--- src/rtl/arb_pkg.sv ---
// Shared constants and state encoding for the eight-way round-robin arbiter.
package arb_pkg;
  localparam int unsigned N_REQ = 8;
  localparam int unsigned IDX_W = 3;
  localparam int unsigned CNT_W = 8;

  typedef enum logic [1:0] {
    ST_IDLE  = 2'd0,
    ST_GRANT = 2'd1,
    ST_GAP   = 2'd2
  } state_e;
endpackage

--- src/rtl/rr_arbiter8_if.sv ---
// Request/grant bundle between the requesters (master) and the arbiter (slave).
interface rr_arbiter8_if;
  import arb_pkg::*;

  logic [N_REQ-1:0] req;
  logic [N_REQ-1:0] gnt;
  logic [IDX_W-1:0] gnt_idx;
  logic             gnt_valid;
  logic             preempt;
  logic [IDX_W-1:0] last_idx;

  modport master (output req, input gnt, gnt_idx, gnt_valid, preempt, last_idx);
  modport slave  (input req, output gnt, gnt_idx, gnt_valid, preempt, last_idx);
endinterface

--- src/rtl/rr_pick8.sv ---
// Combinational rotated-priority pick: first set request after last_idx, wrapping mod 8.
module rr_pick8
  import arb_pkg::*;
(
  input  logic [N_REQ-1:0] req,
  input  logic [IDX_W-1:0] last_idx,
  output logic             any,
  output logic [IDX_W-1:0] win_idx
);
  logic [IDX_W-1:0]   off;
  logic [2*N_REQ-1:0] dbl;
  logic [N_REQ-1:0]   rot;
  logic [IDX_W-1:0]   enc;

  // Rotate so the slot after the last owner sits at bit 0, encode lowest set bit, undo rotation.
  always_comb begin
    off = last_idx + IDX_W'(1);
    dbl = {req, req} >> off;
    rot = dbl[N_REQ-1:0];
    enc = '0;
    for (int i = int'(N_REQ) - 1; i >= 0; i--) begin
      if (rot[i]) enc = IDX_W'(i);
    end
    any     = |req;
    win_idx = enc + off;
  end
endmodule

--- src/rtl/rr_arbiter8.sv ---
// Round-robin arbiter for eight requesters with turnaround gap and optional hold-time preemption.
module rr_arbiter8
  import arb_pkg::*;
#(
  parameter int unsigned MAX_HOLD = 16
) (
  input  logic          clk,
  input  logic          rst_n,
  rr_arbiter8_if.slave  bus
);
  localparam bit               HOLD_EN   = (MAX_HOLD != 0);
  localparam logic [CNT_W-1:0] HOLD_LAST = CNT_W'((MAX_HOLD == 0) ? 0 : MAX_HOLD - 1);
  localparam logic [CNT_W-1:0] CNT_MAX   = '1;

  state_e           state_q, state_d;
  logic [N_REQ-1:0] gnt_q, gnt_d;
  logic [IDX_W-1:0] idx_q, idx_d;
  logic             valid_q, valid_d;
  logic             preempt_q, preempt_d;
  logic [IDX_W-1:0] last_q, last_d;
  logic [CNT_W-1:0] cnt_q, cnt_d;

  logic             pick_any_c;
  logic [IDX_W-1:0] pick_idx_c;

  rr_pick8 u_pick (
    .req      (bus.req),
    .last_idx (last_q),
    .any      (pick_any_c),
    .win_idx  (pick_idx_c)
  );

  always_ff @(posedge clk or negedge rst_n) begin
    if (!rst_n) begin
      state_q   <= ST_IDLE;
      gnt_q     <= '0;
      idx_q     <= '0;
      valid_q   <= 1'b0;
      preempt_q <= 1'b0;
      last_q    <= IDX_W'(N_REQ - 1);
      cnt_q     <= '0;
    end else begin
      state_q   <= state_d;
      gnt_q     <= gnt_d;
      idx_q     <= idx_d;
      valid_q   <= valid_d;
      preempt_q <= preempt_d;
      last_q    <= last_d;
      cnt_q     <= cnt_d;
    end
  end

  // Next-state and next-output logic; preempt is a pulse so it defaults low.
  always_comb begin
    state_d   = state_q;
    gnt_d     = gnt_q;
    idx_d     = idx_q;
    valid_d   = valid_q;
    preempt_d = 1'b0;
    last_d    = last_q;
    cnt_d     = cnt_q;

    case (state_q)
      ST_IDLE: begin
        if (pick_any_c) begin
          gnt_d   = N_REQ'(1) << pick_idx_c;
          idx_d   = pick_idx_c;
          last_d  = pick_idx_c;
          valid_d = 1'b1;
          cnt_d   = '0;
          state_d = ST_GRANT;
        end
      end
      ST_GRANT: begin
        cnt_d = (cnt_q == CNT_MAX) ? cnt_q : cnt_q + CNT_W'(1);
        // A release on the timeout edge wins over preemption.
        if (!bus.req[idx_q]) begin
          gnt_d   = '0;
          valid_d = 1'b0;
          state_d = ST_GAP;
        end else if (HOLD_EN && (cnt_q == HOLD_LAST)) begin
          gnt_d     = '0;
          valid_d   = 1'b0;
          preempt_d = 1'b1;
          state_d   = ST_GAP;
        end
      end
      ST_GAP: begin
        state_d = ST_IDLE;
      end
      default: begin
        state_d = ST_IDLE;
      end
    endcase
  end

  assign bus.gnt       = gnt_q;
  assign bus.gnt_idx   = idx_q;
  assign bus.gnt_valid = valid_q;
  assign bus.preempt   = preempt_q;
  assign bus.last_idx  = last_q;
endmodule

--- src/flat_wrapper.sv ---
// flat-port wrapper written by rule: the top's interface ports become plain ports
module rr_arbiter8_flat import arb_pkg::*;
#(
  parameter int unsigned MAX_HOLD = 16
)
  (clk, rst_n, bus_req, bus_gnt, bus_gnt_idx, bus_gnt_valid, bus_preempt, bus_last_idx);
  rr_arbiter8_if bus_i ();
  input  logic clk;
  input  logic rst_n;
  input wire logic [$bits(bus_i.req)-1:0] bus_req;
  output wire logic [$bits(bus_i.gnt)-1:0] bus_gnt;
  output wire logic [$bits(bus_i.gnt_idx)-1:0] bus_gnt_idx;
  output wire logic [$bits(bus_i.gnt_valid)-1:0] bus_gnt_valid;
  output wire logic [$bits(bus_i.preempt)-1:0] bus_preempt;
  output wire logic [$bits(bus_i.last_idx)-1:0] bus_last_idx;
  assign bus_i.req = bus_req;
  assign bus_gnt = bus_i.gnt;
  assign bus_gnt_idx = bus_i.gnt_idx;
  assign bus_gnt_valid = bus_i.gnt_valid;
  assign bus_preempt = bus_i.preempt;
  assign bus_last_idx = bus_i.last_idx;
  rr_arbiter8 #(.MAX_HOLD(MAX_HOLD)) u_core (.clk(clk), .rst_n(rst_n), .bus(bus_i));
endmodule
--- config.mk ---
export PLATFORM = asap7
export DESIGN_NAME = rr_arbiter8_flat
export DESIGN_NICKNAME = d
export VERILOG_FILES = /design/src/rtl/arb_pkg.sv /design/src/rtl/rr_arbiter8_if.sv /design/src/rtl/rr_pick8.sv /design/src/rtl/rr_arbiter8.sv /design/src/flat_wrapper.sv
export SDC_FILE = /design/constraint.sdc
export NUM_CORES = 1
export LEC_CHECK = 0
export BUFFER_PORTS_ARGS = -buffer_cell BUFx4_ASAP7_75t_R
export CAP_MARGIN = 5
export CORE_ASPECT_RATIO = 0.7
export CORE_UTILIZATION = 53
export CORNER = BC
export DETAILED_ROUTE_END_ITERATION = 16
export PLACE_DENSITY = 0.75
export SYNTH_ARGS = -nofsm -noshare
export SYNTH_HDL_FRONTEND = slang
export SYNTH_SLANG_ARGS = --single-unit
--- constraint.sdc ---
# times in ps, capacitances in fF
create_clock -name clk -period 654 [get_ports clk]
set_input_delay 65.4 -clock clk [delete_from_list [all_inputs] [get_ports clk]]
set_output_delay 65.4 -clock clk [all_outputs]
set_load 2 [all_outputs]
# After elaboration in Yosys (flattened, before gate mapping)
# Cells that the tools add are included.
[classes]
add_sub_neg = 3
order_cmp = 1
eq_ne = 6
shift = 2
muxes = 28
n_reduce_logical = 7
[ops]
columns = ["op", "count"]
rows = [
  ["8-bit two-way mux", 5],
  ["8-bit one-hot mux with 2 select lines", 2],
  ["3-bit two-way mux", 8],
  ["16-bit by 3-bit >> shifter with 8-bit output", 1],
  ["8-bit by 1-bit adder with 8-bit output (second input constant)", 1],
  ["8-bit by 4-bit equality test with 1-bit output (second input constant)", 1],
  ["8-bit equality test (second input constant)", 1],
  ["8-bit OR reduction", 1],
  ["1-bit by 3-bit << shifter with 8-bit output (first input constant)", 1],
  ["1-bit two-way mux", 7],
  ["2-bit two-way mux", 3],
  ["3-bit AND reduction", 2],
  ["3-bit by 4-bit less-than comparator with 1-bit output (second input constant)", 1],
  ["2-bit one-hot mux with 2 select lines", 1],
  ["2-bit AND reduction", 2],
  ["3-bit by 1-bit adder with 3-bit output (second input constant)", 1],
  ["3-bit adder", 1],
  ["1-bit binary-select mux with 3-bit select", 1],
  ["3-bit != test (second input constant)", 1],
  ["2-bit by 1-bit equality test with 1-bit output (second input constant)", 1],
  ["2-bit logical NOT", 1],
  ["2-bit by 1-bit != test with 1-bit output (second input constant)", 1],
  ["2-bit != test (second input constant)", 1],
  ["1-bit one-hot mux with 2 select lines", 1],
  ["2-bit nonzero test", 1],
]
[word_totals]
register_bits = 26
input_bits = 10
output_inout_bits = 16
elab_cells = 54

# Logic depth before layout (Yosys ltp)
# Gate-level depths: netlist of the first run.
[depth]
depth_word = 14
ltp_mapped = 13
mapped_depth_nobuf = 11

# Modules after synthesis
# Synthesis of the first run repeated with hierarchy kept, for this count alone.
[unflattened]
hier_cells = 210
area_unflattened_um2 = 27.323
[modules_own_cells]
columns = ["mod", "instances", "cells_per_inst", "area_each_um2", "seq_area_each_um2"]
rows = [
  ["rr_arbiter8", 1, 133, 19.318, 9.856],
  ["rr_pick8", 1, 77, 8.004, 0.000],
]

# Worst setup path before layout of the first run
# OpenSTA, ideal clock, no wires.
[synth_path]
kind = "reg-to-reg"
from = "register u_core.last_q[0] (netlist: u_core.bus.last_idx[0])"
to = "register u_core.gnt_q[4] (netlist: u_core.bus.gnt[4])"
setup_time_ps = 15.0
arrival_ps = 318.4
setup_slack_ps = 320.7
stages_incl_launch_ff = 14
synth_period_minus_slack_ps = 333.3
cell_sequence = "DFFASRHQNx1 BUFx4f INVx1 BUFx3 OA211x2 OR5x1 NAND2x1 AO22x1 AOI22x1 AND2x2 FAx1 XNOR2x2 XOR2x2 AO32x1"
[synth_between]
elab_chain_len = 14
[synth_rtl]
columns = ["element", "line", "source"]
rows = [
  ["start, declared", "rr_arbiter8.sv:20", "logic [IDX_W-1:0] last_q, last_d;"],
  ["start signal, assigned", "rr_arbiter8.sv:40", "last_q <= IDX_W'(N_REQ - 1);"],
  ["start signal, assigned", "rr_arbiter8.sv:48", "last_q <= last_d;"],
  ["3-bit by 1-bit adder with 3-bit output (*)", "rr_pick8.sv:17", "off = last_idx + IDX_W'(1);"],
  ["16-bit by 3-bit >> shifter with 8-bit output", "rr_pick8.sv:18", "dbl = {req, req} >> off;"],
  ["3-bit two-way mux (8 in a row)", "rr_pick8.sv:22", "if (rot[i]) enc = IDX_W'(i);"],
  ["3-bit adder (*)", "rr_pick8.sv:25", "win_idx = enc + off;"],
  ["1-bit by 3-bit << shifter with 8-bit output (*)", "rr_arbiter8.sv:66", "gnt_d = N_REQ'(1) << pick_idx_c;"],
  ["8-bit two-way mux (*)", "rr_arbiter8.sv:65", "if (pick_any_c) begin"],
  ["8-bit one-hot mux with 2 select lines (*)", "rr_arbiter8.sv:63", "case (state_q)"],
  ["end signal, assigned", "rr_arbiter8.sv:44", "gnt_q <= gnt_d;"],
  ["end, declared", "rr_arbiter8.sv:16", "logic [N_REQ-1:0] gnt_q, gnt_d;"],
]
# Every way passes the cells marked *; elsewhere a longest branch is shown, timed or not. The select of a mux whose other input is x is not followed.
# A chain may end at the register's enable or synchronous reset.

# Worst setup path in the final report of the first run
[layout_path]
from = "register u_core.last_q[0] (netlist: u_core.bus.last_idx[0])"
to = "register u_core.last_q[2] (netlist: u_core.bus.last_idx[2])"
[layout_between]
elab_chain_len = 11
[layout_rtl]
columns = ["element", "line"]
rows = [
  ["3-bit by 1-bit adder with 3-bit output (*)", "rr_pick8.sv:17"],
  ["16-bit by 3-bit >> shifter with 8-bit output", "rr_pick8.sv:18"],
  ["3-bit two-way mux (8 in a row)", "rr_pick8.sv:22"],
  ["3-bit adder (*)", "rr_pick8.sv:25"],
]
# Every way passes the cells marked *; elsewhere a longest branch is shown, timed or not.

==> reports/qor.csv, run 1 <==
metric,value,unit
num-nets-final,288,
quantity_of_gates_resized_following_cts,0,
worstSetupEndpoint,u_core.bus.last_idx[2],
final.fill_count,294,
finalHoldViolCount,0,
layout.cells.most_common,INVx1_ASAP7_75t_R,
cts_buffer_depth,2,
detail_route.vias_per_cell,7.55,
multiInputGateArea,19.0,um2
cp-startpoint,u_core.bus.last_idx[0],
mappedNetlistArea,31.1,um2
drtIter0Drc,86,
hold_buffers,0,
syn_area_per_cell,0.134,um2
critical_path_peak_fanout,20,
final_hpwl_dp,469,um
startpoint_type_of_the_worst_setup_path,flop,
rsz_0062_raised_after_global_routing,no,
regToRegSetupSlack,231,ps
min_period,423,ps
grt_first_pass_wirelength,985,um
cts_post_setup_buffers_inserted,0,
share_of_synthesized_flip_flops_with_an_asynchronous_set_or_reset,1.00,
outcome,"complete, no violations",
fraction_of_the_yosys_area_taken_by_sequential_cells,0.317,
synthFlopType,DFFASRHQNx1_ASAP7_75t_R,
seqCellArea,9.86,um2
remaining_max_slew_budget_at_the_tightest_pin,0.487,
finalClockSkew,4.34,ps
final_max_slew_violation_count,0,
achievable-frequency,2360,MHz
ios,26,
yosys_register_bits,26,
clk_latency_worst_skew_pair,38,ps
number_of_global_route_vias_before_repair,2104,
worst_hold_path_type,primary input to asynchronous set/reset pin,
post_route_cells_drive_above_1_share,0.373,
routabilityCongestion,0.558,
clk_pin_slew,34,ps
dieArea,93.8,um2
layout_common_cells,"INVx1_ASAP7_75t_R, DFFASRHQNx1_ASAP7_75t_R, TIEHIx1_ASAP7_75t_R",
grt_use_total,0.0809,
crit_end_element,flop,
postSynthCellCount,232,
maximum_capacitance_violations,0,
ant_nets,0,
post-synth-top-area-cell,DFFASRHQNx1_ASAP7_75t_R,
row_count,23,
cts-buffers-inserted,3,
global_route_total_overflow,0,
die_height,8.41,um
die_width,11.2,um
yosys_warnings,1,
cts_htree_levels,1,
worst_r2r_endpoint,u_core.bus.last_idx[2],
wirelength,599,um
final.period_utilization,0.647,
maximum_number_of_pins_on_one_net_before_global_route_repair,27,
wl_per_cell,1.86,um
syn_to_final_growth,14.1,%
portBuffers,25,
timing.rr.start,u_core.bus.last_idx[0],
setup_viol,0,
required,679,ps
ys_top_cells_by_area,"DFFASRHQNx1_ASAP7_75t_R, AO211x2_ASAP7_75t_R, OA211x2_ASAP7_75t_R",
worst_slew_pin_slew,164,ps
cts_tree,done,
yosysTopAreaCellShare,0.317,
worstRegToRegCells,11,
antennaDiodeCount,0,
finalSetupTns,0,ps
core_area,56.7,um2
yosysUniqueCellTypes,34,
worst_ep_arrival_time,448,ps
cts-root-buf,BUFx2_ASAP7_75t_R,
floorplan.initialDensity,0.549,
dr_vias,2430,
critPathKind,flop to flop,
clock-sinks,26,
dr.pass1.iters,2,
post-route-drc-count,0,
==> cell type report <==
cell class,count,share of cell area
Inverter,30,0.0374
Tie cell,26,0.0320
Sequential cell,26,0.278
Timing Repair Buffer,25,0.0719
Clock buffer,3,0.00616
Multi-Input combinational cell,165,0.535
Clock inverter,1,0.00205
Tap cell,46,0.0378
==> layer usage <==
| metal | GRT usage | vias up | wire, um |
|---|---|---|---|
| M6 | 0 | 0 | 0 |
| M7 | 0 | - | 0 |
| M2 | 0.217 | 1317 | 250 |
| M5 | 0.0113 | 0 | 12 |
| M4 | 0.0310 | 16 | 84 |
| M1 | - | 904 | - |
| M3 | 0.136 | 193 | 251 |
==> cell families (layout without fill, tap and decap cells) <==
family                     after synthesis  in the layout  share of synthesized area
xor gates and xnor gates                 9              9                     0.0469
adders and majority gates                1              1                    0.00656
and+or+nand+nor                         78             78                      0.231
DFF                                     26             26                      0.317
AOI/OAI and AO/OA                       77             77                      0.326
other                                    1             26                    0.00141
buffers and inverters                   40             59                     0.0712
==> metrics by stage <==
| step | setup WS [ps] | utilization | hold slack (ps) | cells | instance area, um2 |
|---|---|---|---|---|---|
| 2_1_floorplan | 321 | - | 39.6 | 257 | 32.2 |
| 3_3_place_gp | 247 | 0.621 | 42.6 | 318 | 35.2 |
| 3_5_place_dp | 242 | 0.621 | 42.5 | 318 | 35.2 |
| 4_1_cts | 237 | 0.626 | 31.0 | 322 | 35.5 |
| 5_1_grt | 218 | 0.626 | 30.2 | 322 | 35.5 |
| 6_report | 231 | 0.626 | 30.4 | 322 | 35.5 |
==> cell usage after synthesis, drive strengths merged (2+ instances only) <==
cell type and number:
NAND2 13, OR2 13, OR4 7, AO32 8, AND3 7, DFFASRHQN 26, OA21 9, AO211 11
NOR2 11, XOR2 4, AOI21 4, XNOR2 5, BUF 10, OAI21 3, AO22 2, OR5 7
AO21 12, INV 30, OA211 22, AND2 10, OR3 7, AOI211 3, AND5 2
==> state kept, by name (all words and copies together), names as in the netlist <==
register              flops
u_core.bus.gnt            8
u_core.bus.gnt_idx        3
u_core.bus.gnt_valid      1
u_core.bus.last_idx       3
u_core.bus.preempt        1
u_core.cnt_q              8
u_core.state_q            2
==> critical path, cell delays in order, from the launching register on <==
cell	delay (ps)
DFFASRHQNx1_ASAP7_75t_R	89
INVx1_ASAP7_75t_R	54
OA211x2_ASAP7_75t_R	54
OR5x1_ASAP7_75t_R	35
NAND2x1_ASAP7_75t_R	13
AO22x1_ASAP7_75t_R	27
AOI22x1_ASAP7_75t_R	16
AND2x2_ASAP7_75t_R	19
FAx1_ASAP7_75t_R	17
XNOR2x2_ASAP7_75t_R	31
XOR2x2_ASAP7_75t_R	30
OA21x2_ASAP7_75t_R	18
==> worst min-delay path by stage <==
stage	endpoint	startpoint	cells after the start	slack, ps
after floorplan	u_core.bus.last_idx[0]	rst_n	0	40
after global placement	u_core.cnt_q[6]	u_core.cnt_q[6]	1	43
after detailed placement	u_core.cnt_q[6]	u_core.cnt_q[6]	1	43
after CTS	u_core.cnt_q[6]	rst_n	1	31
after global routing	u_core.cnt_q[0]	rst_n	1	30
final	u_core.cnt_q[0]	rst_n	1	30
Power of run 1 is not shown: default switching activity piles up to over one toggle a cycle in this logic, so the estimate is an artifact.
==> run 2, diff against run 1 <==
==> constraint.sdc (replaced) <==
# times in ps, capacitances in fF
create_clock -name clk -period 430 [get_ports clk]
set_input_delay 43 -clock clk [delete_from_list [all_inputs] [get_ports clk]]
set_output_delay 43 -clock clk [all_outputs]
set_load 2 [all_outputs]
==> run 2 against run 1 <==
- worst setup slack worse by 160 ps
- utilization grew 0.31 points
- wire length is 1.2% higher
- global-route usage decreased by 0.074 points
- clock-buffer cell count is the same
- die area did not move
- clock skew decreased by 0.70 ps
- flip-flop and latch count unchanged
- non-clock buffer count increased by 2
- sequential share of layout area shrank 0.14 points
- first-iteration DRC count rose by 4.7%
==> reports/qor.csv, run 2 (synthesized netlist as in run 1, its figures left out) <==
metric,value,unit,change
num-nets-final,290,,was 288
quantity_of_gates_resized_following_cts,0,,unchanged
drt-m2-wl,243,um,was 250 um
cts_tree,done,,unchanged
critical-path-top-delay-family,compound AO/OA/AOI/OAI gates,,unchanged
maximum_capacitance_violations,0,,unchanged
remaining_max_slew_budget_at_the_tightest_pin,0.765,,was 0.487
die_height,8.41,um,unchanged
setup_viol,0,,unchanged
layout.core_utilization,0.630,,was 0.626
wirelength,606,um,was 599 um
min_period,359,ps,was 423 ps
dp_worst_setup_slack,79.6,ps,was 242 ps
hold_buffers,0,,unchanged
core_area,56.7,um2,unchanged
crit_slowest_cell,DFFASRHQNx1_ASAP7_75t_R,,unchanged
startpoint_type_of_the_worst_setup_path,flop,,unchanged
ant_nets,0,,unchanged
worstRegToRegCells,11,,unchanged
layout_common_cells,"INVx1_ASAP7_75t_R, DFFASRHQNx1_ASAP7_75t_R, TIEHIx1_ASAP7_75t_R",,unchanged
dr_vias,2438,,was 2430
grt_first_pass_wirelength,971,um,was 985 um
timing.critical_path.slowest_cell_delay,72,ps,was 89 ps
number_of_global_route_vias_before_repair,2060,,was 2104
drtIter0Drc,90,,was 86
post_route_cells_drive_above_1_share,0.378,,was 0.373
final_max_slew_violation_count,0,,unchanged
regToRegSetupSlack,71,ps,was 231 ps
worst_ep_arrival_time,384,ps,was 448 ps
placed_cells,320,,was 318
layout.cells.non_filler,324,,was 322
final.period_utilization,0.836,,was 0.647
row_count,23,,unchanged
clk_latency_worst_skew_pair,39,ps,was 38 ps
ios,26,,unchanged
seqCellArea,9.86,um2,unchanged
required,455,ps,was 679 ps
cp-startpoint,u_core.bus.last_idx[1],,was u_core.bus.last_idx[0]
finalSetupTns,0,ps,unchanged
final_hpwl_dp,479,um,was 469 um
worstPathBufferInverterCount,1,,unchanged
cts_htree_levels,1,,unchanged
finalClockSkew,3.64,ps,was 4.34 ps
worst_slew_pin_slew,75.1,ps,was 164 ps
die_width,11.2,um,unchanged
wl_per_cell,1.87,um,was 1.86 um
global_route_total_overflow,0,,unchanged
dr.pass1.iters,4,,was 2
route.m3.wl,267,um,was 251 um
crit_end_element,flop,,unchanged
grt_use_total,0.0801,,was 0.0809
achievable-frequency,2780,MHz,was 2360 MHz
detailroute.wirelength.m4,84,um,unchanged
cts-buffers-inserted,3,,unchanged
portBuffers,25,,unchanged
dr.max_layer_used,M5,,unchanged
multiInputGateArea,19.0,um2,unchanged
post-route-worst-setup-slack,70.7,ps,was 231 ps
critical_path_peak_fanout,17,,was 20
cts_buffer_depth,2,,unchanged
layout.cells.most_common,INVx1_ASAP7_75t_R,,unchanged
finalHoldViolCount,0,,unchanged
cts-root-buf,BUFx2_ASAP7_75t_R,,unchanged
antennaDiodeCount,0,,unchanged
critPathKind,flop to flop,,unchanged
clock-sinks,26,,unchanged
worst_r2r_endpoint,u_core.bus.gnt[4],,was u_core.bus.last_idx[2]
cts_post_setup_buffers_inserted,0,,unchanged
rsz_0062_raised_after_global_routing,no,,unchanged
final.fill_count,305,,was 294
routabilityCongestion,0.564,,was 0.558
post-route-drc-count,0,,unchanged
dieArea,93.8,um2,unchanged
worst_hold_path_type,primary input to asynchronous set/reset pin,,unchanged
syn_to_final_growth,14.7,%,was 14.1%
clk_pin_slew,32,ps,was 34 ps
floorplan.initialDensity,0.549,,unchanged
timing.rr.start,u_core.bus.last_idx[1],,was u_core.bus.last_idx[0]
crit_path_cell_chain,"INVx2, OA211x2, OR5x1, NAND2x1, AO22x1, AOI22x1, AND2x2, FAx1, XNOR2x2, XOR2x2, AO32x1",,"was INVx1, OA211x2, OR5x1, NAND2x1, AO22x1, AOI22x1, AND2x2, FAx1, XNOR2x2, XOR2x2, OA21x2"
outcome,"complete, no violations",,unchanged
maximum_number_of_pins_on_one_net_before_global_route_repair,27,,unchanged
detail_route.vias_per_cell,7.52,,was 7.55
[run 2: routing by layer]
metal	GRT usage	vias up
M1	-	909
M2	0.213	1328
M3	0.140	185
M4	0.0271	16
M5	0.0113	0
M6	0	0
M7	0	-
[run 2: final cells by class]
class                           instances  share of cell area
Sequential cell                        26               0.276
Clock inverter                          1             0.00204
Inverter                               30              0.0372
Clock buffer                            3             0.00613
Timing Repair Buffer                   27              0.0764
Tap cell                               46              0.0376
Tie cell                               26              0.0319
Multi-Input combinational cell        165               0.532
[run 2: through the flow]
| stage | hold slack, ps | area, um2 |
|---|---|---|
| 6_report | 5.14 | 35.7 |
| 5_1_grt | 4.52 | 35.7 |
| 4_1_cts | 7.59 | 35.7 |
| 3_5_place_dp | 42.6 | 35.4 |
| 3_3_place_gp | 42.3 | 35.4 |
| 2_1_floorplan | 17.2 | 32.2 |
[run 2: worst reg2reg max path, stage by stage, from the launching register on]
cell	delay (ps)
DFFASRHQNx1_ASAP7_75t_R	72
INVx2_ASAP7_75t_R	32
OA211x2_ASAP7_75t_R	36
OR5x1_ASAP7_75t_R	35
NAND2x1_ASAP7_75t_R	13
AO22x1_ASAP7_75t_R	26
AOI22x1_ASAP7_75t_R	15
AND2x2_ASAP7_75t_R	19
FAx1_ASAP7_75t_R	17
XNOR2x2_ASAP7_75t_R	31
XOR2x2_ASAP7_75t_R	30
AO32x1_ASAP7_75t_R	20
[run 2: how the worst max path moves through the flow]
stage                              to  cells after the start  slack (ps)
floorplan           u_core.bus.gnt[4]                     13          97
global placement    u_core.bus.gnt[5]                     11          81
detailed placement  u_core.bus.gnt[4]                     11          80
CTS                 u_core.bus.gnt[4]                     11          73
global route        u_core.bus.gnt[4]                     11          61
finish              u_core.bus.gnt[4]                     11          71
Power of run 2 is left out for the same reason.
==> run 3, diff against run 2 <==
==> constraint.sdc (replaced) <==
# times in ps, capacitances in fF
create_clock -name clk -period 340 [get_ports clk]
set_input_delay 34 -clock clk [delete_from_list [all_inputs] [get_ports clk]]
set_output_delay 34 -clock clk [all_outputs]
set_load 2 [all_outputs]
==> run 3 against run 2 <==
- sequential share of layout area shrank 0.73 points
- worst hold slack gained 3.6 ps
- utilization grew 1.7 points
- global-route usage shrank 0.058 points
- final cell count grew 2.5%
- die area is the same
==> reports/qor.csv, run 3 (synthesized netlist as in run 1, its figures left out) <==
metric,value,unit,change
outcome,"complete, no violations",,unchanged
grt_first_pass_wirelength,962,um,was 971 um
dieArea,93.8,um2,unchanged
clk_latency_worst_skew_pair,37,ps,was 39 ps
setup_viol,0,,unchanged
routabilityCongestion,0.571,,was 0.564
cts-buffers-inserted,3,,unchanged
finalSetupTns,0,ps,unchanged
crit_end_element,flop,,unchanged
syn_to_final_growth,17.8,%,was 14.7%
remaining_max_slew_budget_at_the_tightest_pin,0.778,,was 0.765
finalHoldViolCount,0,,unchanged
multiInputGateArea,19.0,um2,about the same
critical_path_peak_fanout,11,,was 17
dr.pass1.iters,3,,was 4
cts-root-buf,BUFx2_ASAP7_75t_R,,unchanged
hold_slack,8.74,ps,was 5.14 ps
worst_hold_path_type,primary input to asynchronous set/reset pin,,unchanged
die_height,8.41,um,unchanged
dr_vias,2475,,was 2438
wirelength,616,um,was 606 um
global_route_total_overflow,0,,unchanged
cts_htree_levels,1,,unchanged
final.fill_count,335,,was 305
worst_slew_pin_slew,71.2,ps,was 75.1 ps
layout.core_utilization,0.647,,was 0.630
portBuffers,25,,unchanged
die_width,11.2,um,unchanged
dp_worst_setup_slack,-1.17,ps,was 79.6 ps
grt_use_total,0.0796,,was 0.0801
regToRegSetupSlack,7,ps,was 71 ps
worst_ep_arrival_time,358,ps,was 384 ps
ant_nets,0,,unchanged
maximum_capacitance_violations,0,,unchanged
finalClockSkew,3.26,ps,was 3.64 ps
number_of_global_route_vias_before_repair,2017,,was 2060
detail_route.vias_per_cell,7.45,,was 7.52
achievable-frequency,3010,MHz,was 2780 MHz
seqCellArea,9.86,um2,unchanged
antennaDiodeCount,0,,unchanged
post_route_cells_drive_above_1_share,0.402,,was 0.378
num-nets-final,298,,was 290
ios,26,,unchanged
startpoint_type_of_the_worst_setup_path,flop,,unchanged
clock-sinks,26,,unchanged
post-route-worst-setup-slack,7.42,ps,was 70.7 ps
detailroute.wirelength.m4,73,um,was 84 um
final_hpwl_dp,487,um,was 479 um
route.m3.wl,268,um,was 267 um
cts_tree,done,,unchanged
layout.cells.most_common,INVx1_ASAP7_75t_R,,unchanged
critPathKind,flop to flop,,unchanged
required,365,ps,was 455 ps
post-route-drc-count,0,,unchanged
drt-m2-wl,262,um,was 243 um
final.period_utilization,0.978,,was 0.836
wl_per_cell,1.86,um,was 1.87 um
final_max_slew_violation_count,0,,unchanged
floorplan.initialDensity,0.549,,unchanged
layout_common_cells,"INVx1_ASAP7_75t_R, DFFASRHQNx1_ASAP7_75t_R, TIEHIx1_ASAP7_75t_R",,unchanged
drtIter0Drc,87,,was 90
rsz_0062_raised_after_global_routing,no,,unchanged
row_count,23,,unchanged
maximum_number_of_pins_on_one_net_before_global_route_repair,27,,unchanged
core_area,56.7,um2,unchanged
cts_buffer_depth,2,,unchanged
clk_pin_slew,32,ps,about the same
min_period,333,ps,was 359 ps
## run 3: final timing paths
kind / start / endpoint / depth (start not counted)
min reg2reg: u_core.cnt_q[6] / u_core.cnt_q[6] / 1
max: u_core.bus.last_idx[1] / u_core.bus.gnt[4] / 12
max reg2reg: u_core.bus.last_idx[1] / u_core.bus.gnt[4] / 12
min: rst_n / u_core.cnt_q[2] / 2
max in group asynchronous: rst_n / u_core.bus.last_idx[2] / 2
min in group clk: u_core.cnt_q[6] / u_core.cnt_q[6] / 1
## run 3: area by class of cell
type / instances / area share
sequential: 26 / 0.269
clock buffer: 3 / 0.00597
multi-input combinational: 165 / 0.519
inverter: 30 / 0.0370
tie: 26 / 0.0310
tap: 46 / 0.0366
clock inverter: 1 / 0.00199
timing repair buffer: 35 / 0.0995
## run 3: per-layer routing
layer,vias to the layer above,part of all wire,track usage
M2,1370,0.43,0.218
M1,924,-,-
M5,0,0.019,0.00891
M4,21,0.12,0.0276
M7,-,0,0
M6,0,0,0
M3,160,0.44,0.135
## run 3: repair_timing
action	in CTS	in global routing
gates resized for setup	4	3
pin swaps	0	1
setup buffers	3	0
hold buffers	1	0
endpoints found under the setup margin	6	10
endpoints found under the hold margin	3	0
## run 3: metrics by stage
step / cell area [um2] / std cells
3_3_place_gp: 35.9 / 324
3_5_place_dp: 35.9 / 324
5_1_grt: 36.6 / 332
6_report: 36.6 / 332
4_1_cts: 36.6 / 332
2_1_floorplan: 32.2 / 257
## run 3: worst max-delay path: stages (launching register included)
cell	delay, ps
DFFASRHQNx1_ASAP7_75t_R	47
BUFx6f_ASAP7_75t_R	19
OR2x2_ASAP7_75t_R	18
OA211x2_ASAP7_75t_R	30
OR5x1_ASAP7_75t_R	35
NAND2x1_ASAP7_75t_R	13
AO22x2_ASAP7_75t_R	22
AOI22x1_ASAP7_75t_R	13
AND2x2_ASAP7_75t_R	19
FAx1_ASAP7_75t_R	18
XNOR2x2_ASAP7_75t_R	31
XOR2x2_ASAP7_75t_R	30
AO32x1_ASAP7_75t_R	20
Power of run 3 is left out for the same reason.
